## src/rtl/lcd_arb_pkg.sv

```systemverilog
// Shared types and sizing helpers for the LCD bus arbiter.
package lcd_arb_pkg;

  typedef enum logic [1:0] {
    IDLE  = 2'd0,
    SETUP = 2'd1,
    WR_LO = 2'd2,
    WR_HI = 2'd3
  } state_t;

  typedef enum logic {
    OWN_CMD = 1'b0,
    OWN_DMA = 1'b1
  } owner_t;

  // The phase timer only ever holds (cycles - 1), so the larger phase sets the width.
  function automatic int phase_cnt_w(input int lo, input int hi);
    int m;
    m = (lo > hi) ? lo : hi;
    return (m > 1) ? $clog2(m) : 1;
  endfunction

endpackage

```

## src/rtl/lcd_arb_wr_phase_timer.sv

```systemverilog
// Loadable down-counter timing the wr_n low/high phases; done at terminal count.
module lcd_wr_phase_timer
  import lcd_arb_pkg::*;
#(
  parameter int W = 1
) (
  input  logic         clk,
  input  logic         reset,
  input  logic         load,
  input  logic [W-1:0] load_val,
  output logic         done
);

  logic [W-1:0] cnt;

  always_ff @(posedge clk or posedge reset) begin
    if (reset) begin
      cnt <= '0;
    end else if (load) begin
      cnt <= load_val;
    end else if (cnt != '0) begin
      cnt <= cnt - W'(1);
    end
  end

  assign done = (cnt == '0);

endmodule

```

## src/rtl/lcd_bus_arbiter.sv

```systemverilog
// Arbitrates the 8080 LCD write bus between CPU commands and pixel DMA bursts.
// Build option LCD_ARB_STATS_EN adds accepted-word counters with a synchronous clear.
//
// state | meaning
// IDLE  | bus released (cs_n high), arbitrating between CMD and DMA
// SETUP | cs_n low, word and d_c_n presented, wr_n still high
// WR_LO | wr_n low for WR_LOW_CYC cycles
// WR_HI | wr_n high for WR_HIGH_CYC cycles; last cycle may chain the next DMA word
module lcd_bus_arbiter
  import lcd_arb_pkg::*;
#(
  parameter int DATA_W      = 16,
  parameter int WR_LOW_CYC  = 2,
  parameter int WR_HIGH_CYC = 2,
  parameter int DMA_BURST   = 32
) (
  input  logic              clk,
  input  logic              reset,
  input  logic              cmd_valid,
  output logic              cmd_ready,
  input  logic              cmd_dc,
  input  logic [DATA_W-1:0] cmd_data,
  input  logic              dma_valid,
  output logic              dma_ready,
  input  logic [DATA_W-1:0] dma_data,
  input  logic              dma_last,
  output logic              busy,
  output logic              lcd_cs_n,
  output logic              lcd_d_c_n,
  output logic              lcd_wr_n,
  output logic [DATA_W-1:0] lcd_data
`ifdef LCD_ARB_STATS_EN
  ,
  input  logic              stat_clr,
  output logic [31:0]       stat_cmd_cnt,
  output logic [31:0]       stat_pix_cnt
`endif
);

  localparam int PW = phase_cnt_w(WR_LOW_CYC, WR_HIGH_CYC);
  localparam int BW = $clog2(DMA_BURST + 1);

  state_t            state, state_nxt;
  owner_t            owner, owner_nxt, last_owner, last_owner_nxt;
  logic [BW-1:0]     burst_cnt, burst_nxt;
  logic              cur_last, cur_last_nxt;
  logic              cs_n_nxt, wr_n_nxt, dc_n_nxt;
  logic [DATA_W-1:0] data_nxt;
  logic              ph_load, ph_done;
  logic [PW-1:0]     ph_val;
  logic              grant_cmd, grant_dma, chain;

  lcd_wr_phase_timer #(.W(PW)) u_phase (
    .clk      (clk),
    .reset    (reset),
    .load     (ph_load),
    .load_val (ph_val),
    .done     (ph_done)
  );

  // Ties go to whoever did not own the bus last.
  assign grant_cmd = (state == IDLE) && cmd_valid && (!dma_valid || last_owner == OWN_DMA);
  assign grant_dma = (state == IDLE) && dma_valid && !grant_cmd;
  assign chain     = (state == WR_HI) && ph_done && (owner == OWN_DMA) && dma_valid &&
                     !cur_last && ((int'(burst_cnt) + 1) < DMA_BURST);

  // Gated so that ready reads 0 for the whole time reset is asserted.
  assign cmd_ready = grant_cmd && !reset;
  assign dma_ready = (grant_dma || chain) && !reset;
  assign busy      = (state != IDLE);

  always_ff @(posedge clk or posedge reset) begin
    if (reset) begin
      state      <= IDLE;
      owner      <= OWN_DMA;
      last_owner <= OWN_DMA;
      burst_cnt  <= '0;
      cur_last   <= 1'b0;
      lcd_cs_n   <= 1'b1;
      lcd_wr_n   <= 1'b1;
      lcd_d_c_n  <= 1'b1;
      lcd_data   <= '0;
    end else begin
      state      <= state_nxt;
      owner      <= owner_nxt;
      last_owner <= last_owner_nxt;
      burst_cnt  <= burst_nxt;
      cur_last   <= cur_last_nxt;
      lcd_cs_n   <= cs_n_nxt;
      lcd_wr_n   <= wr_n_nxt;
      lcd_d_c_n  <= dc_n_nxt;
      lcd_data   <= data_nxt;
    end
  end

  always_comb begin
    state_nxt = state;
    case (state)
      IDLE:    if (grant_cmd || grant_dma) state_nxt = SETUP;
      SETUP:   state_nxt = WR_LO;
      WR_LO:   if (ph_done) state_nxt = WR_HI;
      WR_HI:   if (ph_done) state_nxt = chain ? WR_LO : IDLE;
      default: state_nxt = IDLE;
    endcase
  end

  always_comb begin
    cs_n_nxt       = lcd_cs_n;
    wr_n_nxt       = lcd_wr_n;
    dc_n_nxt       = lcd_d_c_n;
    data_nxt       = lcd_data;
    owner_nxt      = owner;
    last_owner_nxt = last_owner;
    burst_nxt      = burst_cnt;
    cur_last_nxt   = cur_last;
    ph_load        = 1'b0;
    ph_val         = PW'(WR_LOW_CYC - 1);
    case (state)
      IDLE: begin
        if (grant_cmd) begin
          cs_n_nxt     = 1'b0;
          dc_n_nxt     = cmd_dc;
          data_nxt     = cmd_data;
          owner_nxt    = OWN_CMD;
          burst_nxt    = '0;
          cur_last_nxt = 1'b0;
        end else if (grant_dma) begin
          cs_n_nxt     = 1'b0;
          dc_n_nxt     = 1'b1;
          data_nxt     = dma_data;
          owner_nxt    = OWN_DMA;
          burst_nxt    = '0;
          cur_last_nxt = dma_last;
        end
      end
      SETUP: begin
        wr_n_nxt = 1'b0;
        ph_load  = 1'b1;
      end
      WR_LO: begin
        if (ph_done) begin
          wr_n_nxt = 1'b1;
          ph_load  = 1'b1;
          ph_val   = PW'(WR_HIGH_CYC - 1);
        end
      end
      WR_HI: begin
        if (ph_done) begin
          if (chain) begin
            wr_n_nxt     = 1'b0;
            data_nxt     = dma_data;
            burst_nxt    = burst_cnt + BW'(1);
            cur_last_nxt = dma_last;
            ph_load      = 1'b1;
          end else begin
            cs_n_nxt       = 1'b1;
            last_owner_nxt = owner;
          end
        end
      end
      default: ;
    endcase
  end

`ifdef LCD_ARB_STATS_EN
  always_ff @(posedge clk or posedge reset) begin
    if (reset) begin
      stat_cmd_cnt <= '0;
      stat_pix_cnt <= '0;
    end else if (stat_clr) begin
      stat_cmd_cnt <= '0;
      stat_pix_cnt <= '0;
    end else begin
      if (grant_cmd) stat_cmd_cnt <= stat_cmd_cnt + 32'd1;
      if (grant_dma || chain) stat_pix_cnt <= stat_pix_cnt + 32'd1;
    end
  end
`endif

endmodule

```

## config.mk

```make
export PLATFORM = ihp-sg13g2
export DESIGN_NAME = lcd_bus_arbiter
export DESIGN_NICKNAME = d
export VERILOG_FILES = /design/src/rtl/lcd_arb_pkg.sv /design/src/rtl/lcd_arb_wr_phase_timer.sv /design/src/rtl/lcd_bus_arbiter.sv
export SDC_FILE = /design/constraint.sdc
export NUM_CORES = 1
export LEC_CHECK = 0
export ABC_AREA = 1
export BUFFER_PORTS_ARGS = -buffer_cell sg13g2_buf_2
export CAP_MARGIN = 20
export CORE_MARGIN = 17
export CORE_UTILIZATION = 48
export CTS_BUF_LIST = sg13g2_buf_8
export DETAILED_ROUTE_END_ITERATION = 7
export PLACE_DENSITY = 0.79
export SYNTH_ARGS = -nofsm -noshare
export SYNTH_HDL_FRONTEND = slang
export SYNTH_SLANG_ARGS = --single-unit
```

## constraint.sdc

```tcl
create_clock -name clk -period 1 [get_ports clk]
set_input_delay 0.1 -clock clk [delete_from_list [all_inputs] [get_ports clk]]
set_output_delay 0.1 -clock clk [all_outputs]
set_load 0.005 [all_outputs]
```

* Word-level counts from Yosys, hierarchy flattened
Cells that the tools add are included.
** Operators by class
- $add $sub $neg :: 3
- Order comparisons :: 1
- Equal/unequal tests :: 9
- Multiplexer cells :: 38
- Bitwise operators :: 2
- Reduce and logical (&&, ||, !) cells :: 29
** Operator list (number)
- 2-to-1 mux 16 bit :: 4
- one-hot mux 16 bit (2 select lines) :: 1
- 2-to-1 mux 6 bit :: 4
- 2-to-1 mux 1 bit :: 19
- one-hot mux 6 bit (2 select lines) :: 1
- AND reduction 4 bit :: 3
- logical AND 1 bit :: 11
- 2-to-1 mux 2 bit :: 4
- != test 2 bit, second input constant :: 4
- one-hot mux 2 bit (4 select lines) :: 1
- adder 6 x 1 -> 7 bit, second input constant :: 1
- less-than comparator 7 x 6 -> 1 bit, second input constant :: 1
- adder 6 x 1 -> 6 bit, second input constant :: 1
- one-hot mux 1 bit (3 select lines) :: 2
- AND reduction 3 bit :: 2
- nonzero test 2 bit :: 3
- == test 2 bit, second input constant :: 2
- zero test 1 bit :: 4
- one-hot mux 1 bit (2 select lines) :: 2
- logical OR 1 bit :: 3
- != test 3 bit, second input constant :: 1
- nonzero test 3 bit :: 1
- == test 2 x 1 -> 1 bit, second input constant :: 1
- zero test 2 bit :: 1
- 4 further kinds :: 5
** Storage, ports and cells
- Bits in registers :: 31
- Input bits :: 38
- Word-level logic and storage cells :: 92

* Depth between registers and ports, before layout
Gate-level depths: netlist of run 1.
- Depth in word-level cells :: 10
- Mapped depth :: 10

* Cells and area by module
A second synthesis of run 1 with hierarchy kept.
** Second synthesis, totals
- Cells, all modules :: 233
- Area total of the unflattened synthesis :: 3302.2 um^2
** By module, submodules not included
- lcd_bus_arbiter :: times used 1, cells each 228, area each 3224.2 um^2, sequential area each 1469.7 um^2
- lcd_wr_phase_timer :: times used 1, cells each 5, area each 78.0 um^2, sequential area each 49.0 um^2

* Worst setup path before layout of run 1
No wires, ideal clock.
- Path type :: register to register
- Start point :: reg state[0]
- End point :: reg burst_cnt[3]
- Arrival time :: 0.900 ns
- Data required time :: 0.881 ns
- Slack :: -0.020 ns
- Cell stages (with the launch flop) :: 11
- Buffers on the path :: 1
- Clock period less this slack :: 1.020 ns
- Cells stage by stage :: dfrbpq_1 nand2_2 inv_4 nand2_2 nor2_2 nand2_2 nand2_2 nand2_2 buf_8 nand2_1 nand2_1
** On the way
- Longest elaborated chain between the ends :: 8
- Elaborated cells on any way between the ends :: 19
- Classes of those cells :: eq/ne (4); mux (2); reduce/logical (13)
** RTL lines
- start, declared :: line lcd_bus_arbiter.sv:43 : state_t state, state_nxt;
- start signal, assigned :: line lcd_bus_arbiter.sv:84 : state <= state_nxt;
- == test 2 bit :: line lcd_bus_arbiter.sv:64, lcd_bus_arbiter.sv:118
- logical AND 1 bit (4 in series) :: line lcd_bus_arbiter.sv:64 : assign chain = (state == WR_HI) && ph_done && (owner == OWN_DMA) && dma_valid &&
- logical AND 1 bit :: line lcd_bus_arbiter.sv:65 : !cur_last && ((int'(burst_cnt) + 1) < DMA_BURST);
- != test 2 bit (no source line)
- AND reduction 4 bit (no source line)
- end signal, assigned :: line lcd_bus_arbiter.sv:87 : burst_cnt <= burst_nxt;
- end, declared :: line lcd_bus_arbiter.sv:45 : logic [BW-1:0] burst_cnt, burst_nxt;
Parallel ways exist; a longest one is shown, timed or not.
A chain may end at the register's enable or synchronous reset.

* Worst setup path in the final report of run 1
- Start point :: reg state[0]
- End point :: reg burst_cnt[4]
The elaborated chain is that of the path after synthesis.

==> results of run 1 <==
-- report_power, final --
part,switching [mW],internal [mW]
Combinational,1.21,1.25
Clock,0.386,0.680
Sequential,0.211,2.44
Total,1.81,4.37
-- synth_stat cells --
cell        n  share of area (%)
nand3_1    25                7.4
inv_2       1               0.24
nand4_1     2               0.71
inv_1      16                2.8
nor2b_2     1               0.41
o21ai_1     4                1.2
xnor2_1     1               0.47
nor2_1      4               0.95
buf_1       3               0.71
nand2_1   112                 26
nand2b_1    2               0.59
and2_1      1               0.30
nor3_1      3               0.89
nand2_2     5                1.8
buf_2       4                1.2
nor2b_1     3               0.89
buf_8       2                1.5
inv_4       1               0.35
a21oi_1     2               0.59
dfrbpq_1   31                 49
nor2_2      3                1.1
-- worst max-delay path by stage --
stage	slack, ps	cells past startpoint	start	end
2_1_floorplan	7	10	state[1]	burst_cnt[3]
3_3_place_gp	30	9	burst_cnt[1]	lcd_data[9]
3_5_place_dp	-10	9	u_phase.cnt	lcd_wr_n
4_1_cts	-8	11	state[1]	lcd_wr_n
5_1_grt	-110	9	state[0]	burst_cnt[4]
6_report	-40	9	state[0]	burst_cnt[4]
-- registers in the layout, summed over array words and instances (netlist names) --
| name | cells |
|---|---|
| last_owner | 1 |
| owner | 1 |
| u_phase.cnt | 1 |
| lcd_wr_n | 1 |
| burst_cnt | 6 |
| cur_last | 1 |
| lcd_cs_n | 1 |
| lcd_data | 16 |
| lcd_d_c_n | 1 |
| state | 2 |
-- logic make-up after synthesis --
group / Yosys count / synth area share, %
flops: 31 / 49.5
compound gates: 6 / 1.77
buf+inv: 27 / 6.86
xor+xnor: 1 / 0.473
simple gates: 161 / 41.4
-- metal layers --
| metal | up-vias | part of all wire, % | wire length [µm] |
|---|---|---|---|
| Metal5 | - | 0.69 | 48 |
| Metal4 | 2 | 3.2 | 225 |
| Metal3 | 32 | 37 | 2580 |
| Metal2 | 690 | 59 | 4100 |
| Metal1 | 941 | - | - |
-- layout make-up --
cell class,instances,area (µm²),area share [%]
clock inverters,7,38.1,0.874
inverters,18,112,2.58
flip-flops and latches,31,1530,35.1
multi-input cells,168,1420,32.6
repair buffers,102,1050,24.0
clock buffers,9,212,4.87
-- timing repair --
item / 4_1_cts / 5_1_grt
setup buffers: 8 / 2
endpoints found under the setup margin: 19 / 28
pin swaps: 6 / 8
hold endpoints to repair: 0 / 0
resized for setup: 8 / 28
-- through the flow --
| step | utilization (%) | TNS [ps] | area [µm²] | hold WS (ps) | instances |
|---|---|---|---|---|---|
| global route | 72.4 | -2030 | 4360 | 73.1 | 335 |
| CTS | 70.5 | -8.02 | 4250 | 81.6 | 333 |
| finish | 72.4 | -423 | 4360 | 86.4 | 335 |
| floorplan | - | 0 | 3070 | 181 | 226 |
| global placement | 64.8 | 0 | 3900 | 249 | 309 |
| detailed placement | 64.8 | -30.3 | 3900 | 262 | 309 |
==> results.md, run 1 <==
- Clock skew: between 6 and 7 ps
- Metal4 Use GR: less than 1%
- Root Buffer: buf_8
- Failing checks: negative setup slack
- Worst hold endpoint: lcd_d_c_n
- Final hold violation count: 0
- Slew Limit Fails: 0
- First-pass GRT wire length: about 11000 µm
- Buffers on Ports: just under 60
- Max-fanout violation count: 0
- Leakage: between 100 and 150 nW
- WL/cell: approximately 21 µm
- Vias in the first global route: 1775
- Antenna Diode Count: 0
- Power Density: about 1400 nW/µm²
- Crit Path Max Fanout: 4
- Share of post-route cells with drive strength above 1: between 30% and 40%
- Syn_nets: roughly 260
- Status: finished with violations
- Area Growth Syn to Fin: 42.1%
- Tot Pwr: 6.18 mW
- Post-route ant nets: 0
- Fillers: approximately 280
- # IOs: 60
- Net count, final: 368
- Die W: between 100 and 150 µm
- Routed vias: between 1500 and 2000
- CTS Hold Bufs: 0
- Startpoint Class: register
- GR Util Metal2: between 20% and 30%
- Initial Util: 51.0%
- Overall Global Routing Usage: a little under 8%
- Flops & latches, synth: 31
- Avg Inst Size Synth: 13.6 µm²
- R2R setup slack: -40 ps
- Peak VDD IR: approximately 41 mV
- CTS tree: built
- Die area: approximately 13000 µm²
- F_max: slightly below 1000 MHz
- CP cell instances: nor2_2 > nand2_2 > inv_2 > nor2_2 > nand2_1 > buf_2 > buf_8 > nand3_1 > nand2_1
- H-tree Lvls: 3
- Initial antenna violation count: 0
- Hold Crit Start: cmd_dc
- Measured slew at the worst slew-check pin: roughly 190 ps
- Sequential-to-total area share from yosys stat: between 40% and 50%
- Delay-heaviest family, CP: simple AND/OR/NAND/NOR gates
- Die H: approximately 110 µm
- Synth unique cells: 21
- CP peak stage delay: approximately 200 ps
- Critical path's slowest cell: dfrbpq_2
- Final worst slack: -41.6 ps
- DRC errors left: 0
- Num Clock Sinks: 31
- Yosys Warn Count: 1
- Drt pass-1 iters: 4
- Post-place setup slack: -12.0 ps
- Crit end category: register
- Most frequent cells in the layout: 91 x nand2_1, 70 x buf_2, 26 x nand2_2
- Largest net degree at the start of global routing: 9
- CTS Buf Count: 9
- Min-Delay Path Depth: 2
- Via density: around 5
- Worst-case clock buffer depth: 2
- Grt ovf: 0
- Metal3 Use GR: between 10% and 20%
- Number of DRC markers in iteration 0: ~130
- Min cycle time layout: about 1000 ps
- Unrepaired setup endpoints after global routing: yes
- Crit share post-route: 104%
- Synth Cell Area: 3070 µm²
- Gate Count Post-Synth: 226
- Clock Latency Late Sink: roughly 170 ps
- # rows: 20
- Worst r2r src: state[0]
- GP Congestion: ~0.53
- Worst reg2reg path depth: 9
- Max-Cap Viols: 0
- CORE AREA: 6020 µm²
- GR peak layer: Metal2
- TAP cells: 0
- Hold WC Path Type: primary input to register
- DPL Wire Length: ~5100 µm
- Critical Path AT: around 1100 ps
- Post-Route WL: about 7000 µm
- Clock-pin slew on the worst setup and hold paths: 30 ps
- Crit Path Class: register to register
- Most common cell after layout, fill and taps aside: nand2_1
- Crit Reg-Reg Endpoint: burst_cnt[4]
- Setup Viol. Count Final: 24
- WP buf/inv: 3
- Slew margin rel.: between 90 and 100%
- Data required time of the worst path: around 1100 ps
No activity file was read; power rests on OpenSTA's default activity.
==> run 2: changes to the inputs <==
--- a/config.mk
+++ b/config.mk
@@ -9,10 +9,10 @@
 export BUFFER_PORTS_ARGS = -buffer_cell sg13g2_buf_2
 export CAP_MARGIN = 20
 export CORE_MARGIN = 17
-export CORE_UTILIZATION = 48
+export CORE_UTILIZATION = 55
 export CTS_BUF_LIST = sg13g2_buf_8
 export DETAILED_ROUTE_END_ITERATION = 7
-export PLACE_DENSITY = 0.79
+export PLACE_DENSITY = 0.86
 export SYNTH_ARGS = -nofsm -noshare
 export SYNTH_HDL_FRONTEND = slang
 export SYNTH_SLANG_ARGS = --single-unit
==> constraint.sdc (replaced) <==
create_clock -name clk -period 1.35 [get_ports clk]
set_input_delay 0.135 -clock clk [delete_from_list [all_inputs] [get_ports clk]]
set_output_delay 0.135 -clock clk [all_outputs]
set_load 0.005 [all_outputs]
==> run 2 against run 1 <==
- the run now ends clean
- worst setup slack improved by 170 ps
- flip-flop and latch count stayed put
- first-iteration DRC count decreased by 4.0%
- sequential power down 27%
- critical path depth is the same
- die area down 9.0%
- cell count shrank 8.4%
- highest routed layer is now Metal4
==> results.md, run 2 (synthesis results as in run 1) <==
- FF+latch area: 1520 µm² (was 1530 µm²)
- Unrepaired setup endpoints after global routing: no (was yes)
- Crit Path Max Fanout: 7 (was 4)
- DP Area: 3650 µm² (was 3900 µm²)
- CORE AREA: 5340 µm² (was 6020 µm²)
- Vias in the first global route: 1621 (was 1775)
- Data required time of the worst path: 1400 ps (was 1050 ps)
- # rows: 19 (was 20)
- Crit end category: register (unchanged)
- Net count, final: 346 (was 368)
- CTS Hold Bufs: 0 (unchanged)
- Power Density: 1020 nW/µm² (was 1420 nW/µm²)
- H-tree Lvls: 3 (unchanged)
- CTS Buf Count: 9 (unchanged)
- Max-fanout violation count: 0 (unchanged)
- DPL Wire Length: 5080 µm (was 5120 µm)
- Min cycle time layout: 1220 ps (was 1040 ps)
- Drt pass-1 iters: 4 (unchanged)
- Area Growth Syn to Fin: 26.4% (was 42.1%)
- # IOs: 60 (unchanged)
- Most flops, register: lcd_data (unchanged)
- Max-Cap Viols: 0 (unchanged)
- Final hold violation count: 0 (unchanged)
- Design area: 3880 µm² (was 4360 µm²)
- Die area: 11800 µm² (was 13000 µm²)
- CP peak stage delay: 220 ps (was 200 ps)
- CP cell instances: nor2_2 > nand2_1 > inv_2 > nor2_2 > nand2_1 > buf_1 > buf_2 > nand3_1 > nand2_1 (was nor2_2 > nand2_2 > inv_2 > nor2_2 > nand2_1 > buf_2 > buf_8 > nand3_1 > nand2_1)
- # Post-CTS Setup Buffers: 0 (was 8)
- Crit Path Class: register to register (unchanged)
- Initial antenna violation count: 0 (unchanged)
- Tot Pwr: 3.97 mW (was 6.18 mW)
- Status: finished, final reports clean (was finished with violations)
- Num Clock Sinks: 31 (unchanged)
- Measured slew at the worst slew-check pin: 228 ps (was 194 ps)
- TAP cells: 0 (unchanged)
- Critical path's slowest cell: dfrbpq_1 (was dfrbpq_2)
- Crit share post-route: 90.7% (was 104%)
- Number of DRC markers in iteration 0: 121 (was 126)
- Worst reg2reg path depth: 9 (unchanged)
- Most frequent cells in the layout: 112 x nand2_1, 64 x buf_2, 31 x dfrbpq_1 (was 91 x nand2_1, 70 x buf_2, 26 x nand2_2)
- Slew Limit Fails: 0 (unchanged)
- CTS tree: built (unchanged)
- Max reg flops: 16 (unchanged)
- Via density: 5.34 (was 4.97)
- WL/cell: 20.6 µm (was 20.7 µm)
- Clock skew: 2.35 ps (was 6.21 ps)
- DRC errors left: 0 (unchanged)
- Hold WS: 131 ps (was 86.4 ps)
- Hold WC Path Type: primary input to register (unchanged)
- Die W: 109 µm (was 114 µm)
- GP Congestion: 0.538 (was 0.527)
- Most used cell, CP: nand2_1
- Root Buffer: buf_8 (unchanged)
- Fin Setup TNS: 0 ps (was -423 ps)
- Biggest regs: lcd_data (16), burst_cnt (6), state (2) (unchanged)
- Clock Latency Late Sink: 170 ps (about the same)
- Setup Viol. Count Final: 0 (was 24)
- Post-Route WL: 6330 µm (was 6950 µm)
- Critical Path AT: 1270 ps (was 1090 ps)
- Die H: 109 µm (was 114 µm)
- Routed vias: 1640 (was 1665)
- Min-Delay Path Depth: 2 (unchanged)
- Fillers: 266 (was 279)
- Initial Util: 57.5% (was 51.0%)
- Antenna Diode Count: 0 (unchanged)
- Post-route ant nets: 0 (unchanged)
- Grt ovf: 0 (unchanged)
- Leakage: 114 nW (was 141 nW)
- Clock-pin slew on the worst setup and hold paths: 20 ps (was 30 ps)
- Startpoint Class: register (unchanged)
- Slew margin rel.: 90.9% (was 92.3%)
- Footprint of the multi-input gates: 1340 µm² (was 1420 µm²)
- Largest net degree at the start of global routing: 9 (unchanged)
- Worst-case clock buffer depth: 2 (unchanged)
- F_max: 816 MHz (was 960 MHz)
- Buffers on Ports: 59 (unchanged)
- Peak VDD IR: 15.6 mV (was 41.0 mV)
- Share of post-route cells with drive strength above 1: 27.4% (was 39.1%)
- First-pass GRT wire length: 10200 µm (was 10800 µm)
- Overall Global Routing Usage: 7.87% (was 7.69%)
- Most common cell after layout, fill and taps aside: nand2_1 (unchanged)
-- run 2: path summary, 6_finish.rpt --
check	start	endpoint	slack [ps]
max	state[0]	lcd_data[12]	130
min	cmd_dc	lcd_d_c_n	130
max reg2reg	state[0]	lcd_data[12]	130
min reg2reg	lcd_data[4]	lcd_data[4]	290
max in group asynchronous	reset	lcd_d_c_n	730
min in group asynchronous	reset	state[0]	320
-- run 2: power breakdown --
group / switching (mW) / internal [mW] / total (mW)
registers: 0.144 / 1.80 / 1.94
logic: 0.759 / 0.539 / 1.30
clock network: 0.247 / 0.489 / 0.737
total: 1.15 / 2.82 / 3.97
-- run 2: through the flow --
stage / worst slack [ps] / cells / util (%)
after floorplan: 330 / 226 / -
after global placement: 166 / 297 / 68.4
after detailed placement: 90.7 / 297 / 68.4
after CTS: 75.4 / 307 / 72.4
after global routing: 19.7 / 307 / 72.6
final: 125 / 307 / 72.6
-- run 2: metal layers --
| metal | GRT usage [%] | wire length (µm) | vias to the layer above |
|---|---|---|---|
| Metal5 | 0 | 0 | - |
| Metal2 | 22.7 | 3680 | 706 |
| Metal3 | 10.3 | 2400 | 43 |
| Metal4 | 0.244 | 253 | 0 |
| Metal1 | - | - | 891 |
-- run 2: what timing repair did --
action / in CTS / in global routing
gates resized for setup: 0 / 5
endpoints found under the setup margin: 0 / 17
endpoints found under the hold margin: 0 / 0
-- run 2: cell type report --
| type | instances | area share [%] |
|---|---|---|
| clock inverter | 1 | 0.140 |
| sequential | 31 | 39.1 |
| clock buffer | 9 | 5.47 |
| timing repair buffer | 80 | 18.0 |
| multi-input combinational | 168 | 34.6 |
| inverter | 18 | 2.71 |
-- run 2: critical path: cells and delay by family, from the launching register on --
| kind | cells | cell delay [ps] |
|---|---|---|
| simple gates | 6 | 490 |
| buf+inv | 3 | 390 |
| flops | 1 | 220 |
==> run 3: changes to the inputs <==
--- a/config.mk
+++ b/config.mk
@@ -12,7 +12,9 @@
 export CORE_UTILIZATION = 55
 export CTS_BUF_LIST = sg13g2_buf_8
 export DETAILED_ROUTE_END_ITERATION = 7
-export PLACE_DENSITY = 0.86
+export PLACE_DENSITY = 0.85
+export RECOVER_POWER = 100
 export SYNTH_ARGS = -nofsm -noshare
 export SYNTH_HDL_FRONTEND = slang
+export SYNTH_HIERARCHICAL = 1
 export SYNTH_SLANG_ARGS = --single-unit
==> run 3 against run 2 <==
- die area is 5.2% higher
- area after synthesis is 7.6% higher
- first-iteration DRC count is 28% lower
- cell count is 2.3% higher
- register-to-register slack better by 20 ps
- sequential share of layout area is 1.5 points lower
- sequential power hardly changed
- count of clock-buffer cells in the layout stayed put
==> results.md, run 3 <==
- Area Growth Syn to Fin: 22.1% (was 26.4%)
- Cell accounting for the most synthesized area: dfrbpq_1 (unchanged)
- CTS tree: built (unchanged)
- Final worst slack: 109 ps (was 125 ps)
- Share of post-route cells with drive strength above 1: 30.3% (was 27.4%)
- CORE AREA: 5520 µm² (was 5340 µm²)
- DRC errors left: 0 (unchanged)
- CP peak stage delay: 220 ps (about the same)
- Num Clock Sinks: 31 (unchanged)
- Overall Global Routing Usage: 8.26% (was 7.87%)
- # rows: 19 (unchanged)
- Fin Setup TNS: 0 ps (unchanged)
- Setup Viol. Count Final: 0 (unchanged)
- Data required time of the worst path: 1220 ps (was 1400 ps)
- Fillers: 296 (was 266)
- Measured slew at the worst slew-check pin: 235 ps (was 228 ps)
- Most common cell after layout, fill and taps aside: nand2_1 (unchanged)
- CP cell instances: nor2_2 > buf_2 > buf_4 > nand2_1 > or2_1 > a21oi_1 > buf_2 (was nor2_2 > nand2_1 > inv_2 > nor2_2 > nand2_1 > buf_1 > buf_2 > nand3_1 > nand2_1)
- Synth Cell Area: 3300 µm² (was 3070 µm²)
- Sequential-to-total area share from yosys stat: 46.0% (was 49.5%)
- Status: finished, final reports clean (unchanged)
- Post-route ant nets: 0 (unchanged)
- Most common flop cell mapped by yosys: dfrbpq_1 (unchanged)
- Most frequent cells in the layout: 63 x nand2_1, 43 x buf_2, 40 x nand3_1 (was 112 x nand2_1, 64 x buf_2, 31 x dfrbpq_1)
- DR WL Metal4: 177 µm (was 253 µm)
- Buffers on Ports: 59 (unchanged)
- F_max: 806 MHz (was 816 MHz)
- Die area: 12400 µm² (was 11800 µm²)
- Biggest regs: lcd_data (16), burst_cnt (6), state (2) (unchanged)
- GP Congestion: 0.543 (was 0.538)
- Area contributors post-synth: dfrbpq_1 46%, nand2_2 15%, nand2_1 12% (was dfrbpq_1 49%, nand2_1 26%, nand3_1 7.4%)
- Antenna Diode Count: 0 (unchanged)
- Synth unique cells: 24 (was 21)
- Most numerous cell in the Yosys netlist: nand2_1 (unchanged)
- Yosys Warn Count: 4 (was 1)
- Initial antenna violation count: 0 (unchanged)
- # IOs: 60 (unchanged)
- Peak VDD IR: 16.0 mV (was 15.6 mV)
- Largest net degree at the start of global routing: 9 (unchanged)
- CTS Hold Bufs: 0 (unchanged)
- Crit Path Class: register to output pin (was register to register)
- Crit Path Max Fanout: 8 (was 7)
- Slew Limit Fails: 0 (unchanged)
- Vias in the first global route: 1825 (was 1621)
- Critical Path AT: 1110 ps (was 1270 ps)
- Most used cell, CP: buf_2 (was nand2_1)
- Clock Latency Late Sink: 170 ps (about the same)
- Routed vias: 1682 (was 1640)
- CTS Buf Count: 9 (unchanged)
- Die H: 111 µm (was 109 µm)
- Flops & latches, synth: 31 (unchanged)
- FF+latch area: 1520 µm² (unchanged)
- Footprint of the multi-input gates: 1490 µm² (was 1340 µm²)
- Max layer used: Metal4 (unchanged)
- Max-Cap Viols: 0 (unchanged)
- Metal3 WL: 2960 µm (was 2400 µm)
- Initial Util: 59.9% (was 57.5%)
- WP buf/inv: 3 (unchanged)
- Min cycle time layout: 1240 ps (was 1220 ps)
- TAP cells: 0 (unchanged)
- Post-place setup slack: 108 ps (was 90.7 ps)
- Crit end category: output pin (was register)
- DPL Wire Length: 5590 µm (was 5080 µm)
- Number of DRC markers in iteration 0: 87 (was 121)
- Unrepaired setup endpoints after global routing: no (unchanged)
- Final hold violation count: 0 (unchanged)
- Clock skew: 1.99 ps (was 2.35 ps)
- H-tree Lvls: 3 (unchanged)
- Net count, final: 353 (was 346)
- Critical path's slowest cell: dfrbpq_1 (unchanged)
- Grt ovf: 0 (unchanged)
- Avg Inst Size Synth: 14.2 µm² (was 13.6 µm²)
- Syn_nets: 271 (was 264)
- Power Density: 998 nW/µm² (was 1020 nW/µm²)
- Most flops, register: lcd_data (unchanged)
- Hold WC Path Type: primary input to register (unchanged)
- Crit share post-route: 92.0% (was 90.7%)
- Via density: 5.36 (was 5.34)
- Max reg flops: 16 (unchanged)
- Die W: 111 µm (was 109 µm)
- Startpoint Class: register (unchanged)
- Post-Route WL: 6870 µm (was 6330 µm)
- Metal2 WL: 3730 µm (was 3680 µm)
- Worst-case clock buffer depth: 2 (unchanged)
- First-pass GRT wire length: 11400 µm (was 10200 µm)
- Root Buffer: buf_8 (unchanged)
- WL/cell: 21.9 µm (was 20.6 µm)
- Gate Count Post-Synth: 233 (was 226)
- Commonest cells in the netlist: 53 x nand2_1, 45 x nand2_2, 40 x nand3_1 (was 112 x nand2_1, 31 x dfrbpq_1, 25 x nand3_1)
- Delay-heaviest family, CP: buffers and inverters (was simple AND/OR/NAND/NOR gates)
- Top cell type's share of synthesized area: 46.0% (was 49.5%)
- Leakage: 112 nW (was 114 nW)
- Clock-pin slew on the worst setup and hold paths: 20 ps (about the same)
- Slew margin rel.: 90.6% (was 90.9%)
- Drt pass-1 iters: 4 (unchanged)
- Max-fanout violation count: 0 (unchanged)
## run 3: cell types whose count changed in the layout (fill, tap and decap cells not counted), sizes merged, moves of 2 or more
cell   delta
nor2      +5
nand3    +15
buf       +3
nand4     -2
nand2    -19
## run 3: repair_timing
item,in CTS,in global routing
resized for setup,1,6
endpoints found under the setup margin,1,11
setup buffers,0,0
pin swaps,0,0
## run 3: path summary, 6_finish.rpt
path                           endpoint  slack, ps          from  cells past startpoint
setup / recovery              dma_ready        110      state[0]                      7
hold / removal                lcd_d_c_n        110        cmd_dc                      2
setup reg to reg           lcd_data[13]        150      state[0]                     10
hold reg to reg            burst_cnt[5]        280  burst_cnt[5]                      1
max in group asynchronous  lcd_data[15]        560         reset                      4
min in group asynchronous   u_phase/cnt        200         reset                      2
## run 3: through the flow
stage	utilization [%]	hold slack, ps	power, mW	instances	area, µm²
5_1_grt	73.1	109	4.30	314	4030
3_3_place_gp	70.5	271	3.33	304	3890
3_5_place_dp	70.5	272	3.39	304	3890
6_report	73.1	110	4.03	314	4030
4_1_cts	74.4	103	4.14	314	4110
2_1_floorplan	-	216	2.92	233	3300
## run 3: cell families (layout without fill, tap and decap cells)
group                  after synthesis  in the layout  synth area share [%]
other                                1              1                 0.220
and+or+nand+nor                    163            163                  44.3
buffers and inverters               31            112                  7.36
DFF                                 31             31                  46.0
AOI/OAI and AO/OA                    7              7                  2.09
## run 3: routing by layer
layer / up-vias / GRT usage, %
Metal5: - / 0
Metal4: 0 / 0
Metal1: 919 / -
Metal3: 36 / 12.5
Metal2: 727 / 21.7
## run 3: report_power, final
group          total (mW)  switching (mW)  internal (mW)
sequential           1.93           0.144           1.79
clock               0.743           0.253          0.489
combinational        1.35           0.810          0.543
total                4.03            1.21           2.82
## run 3: area by class of cell
class                      count  share of cell area [%]
sequential                    31                    37.7
timing repair buffer          83                    17.0
clock inverter                 1                   0.135
tie                            1                   0.180
inverter                      19                    2.79
multi-input combinational    170                    36.9
clock buffer                   9                    5.26
## run 3: worst reg2reg max path, stage by stage (launching register included)
cell	delay, ps
dfrbpq_1	230
nand2_2	130
inv_4	50
nand2_2	60
nor2_2	60
nand2_2	100
nand2_2	70
nand2_2	120
buf_2	150
nand2_1	60
nand2_2	50
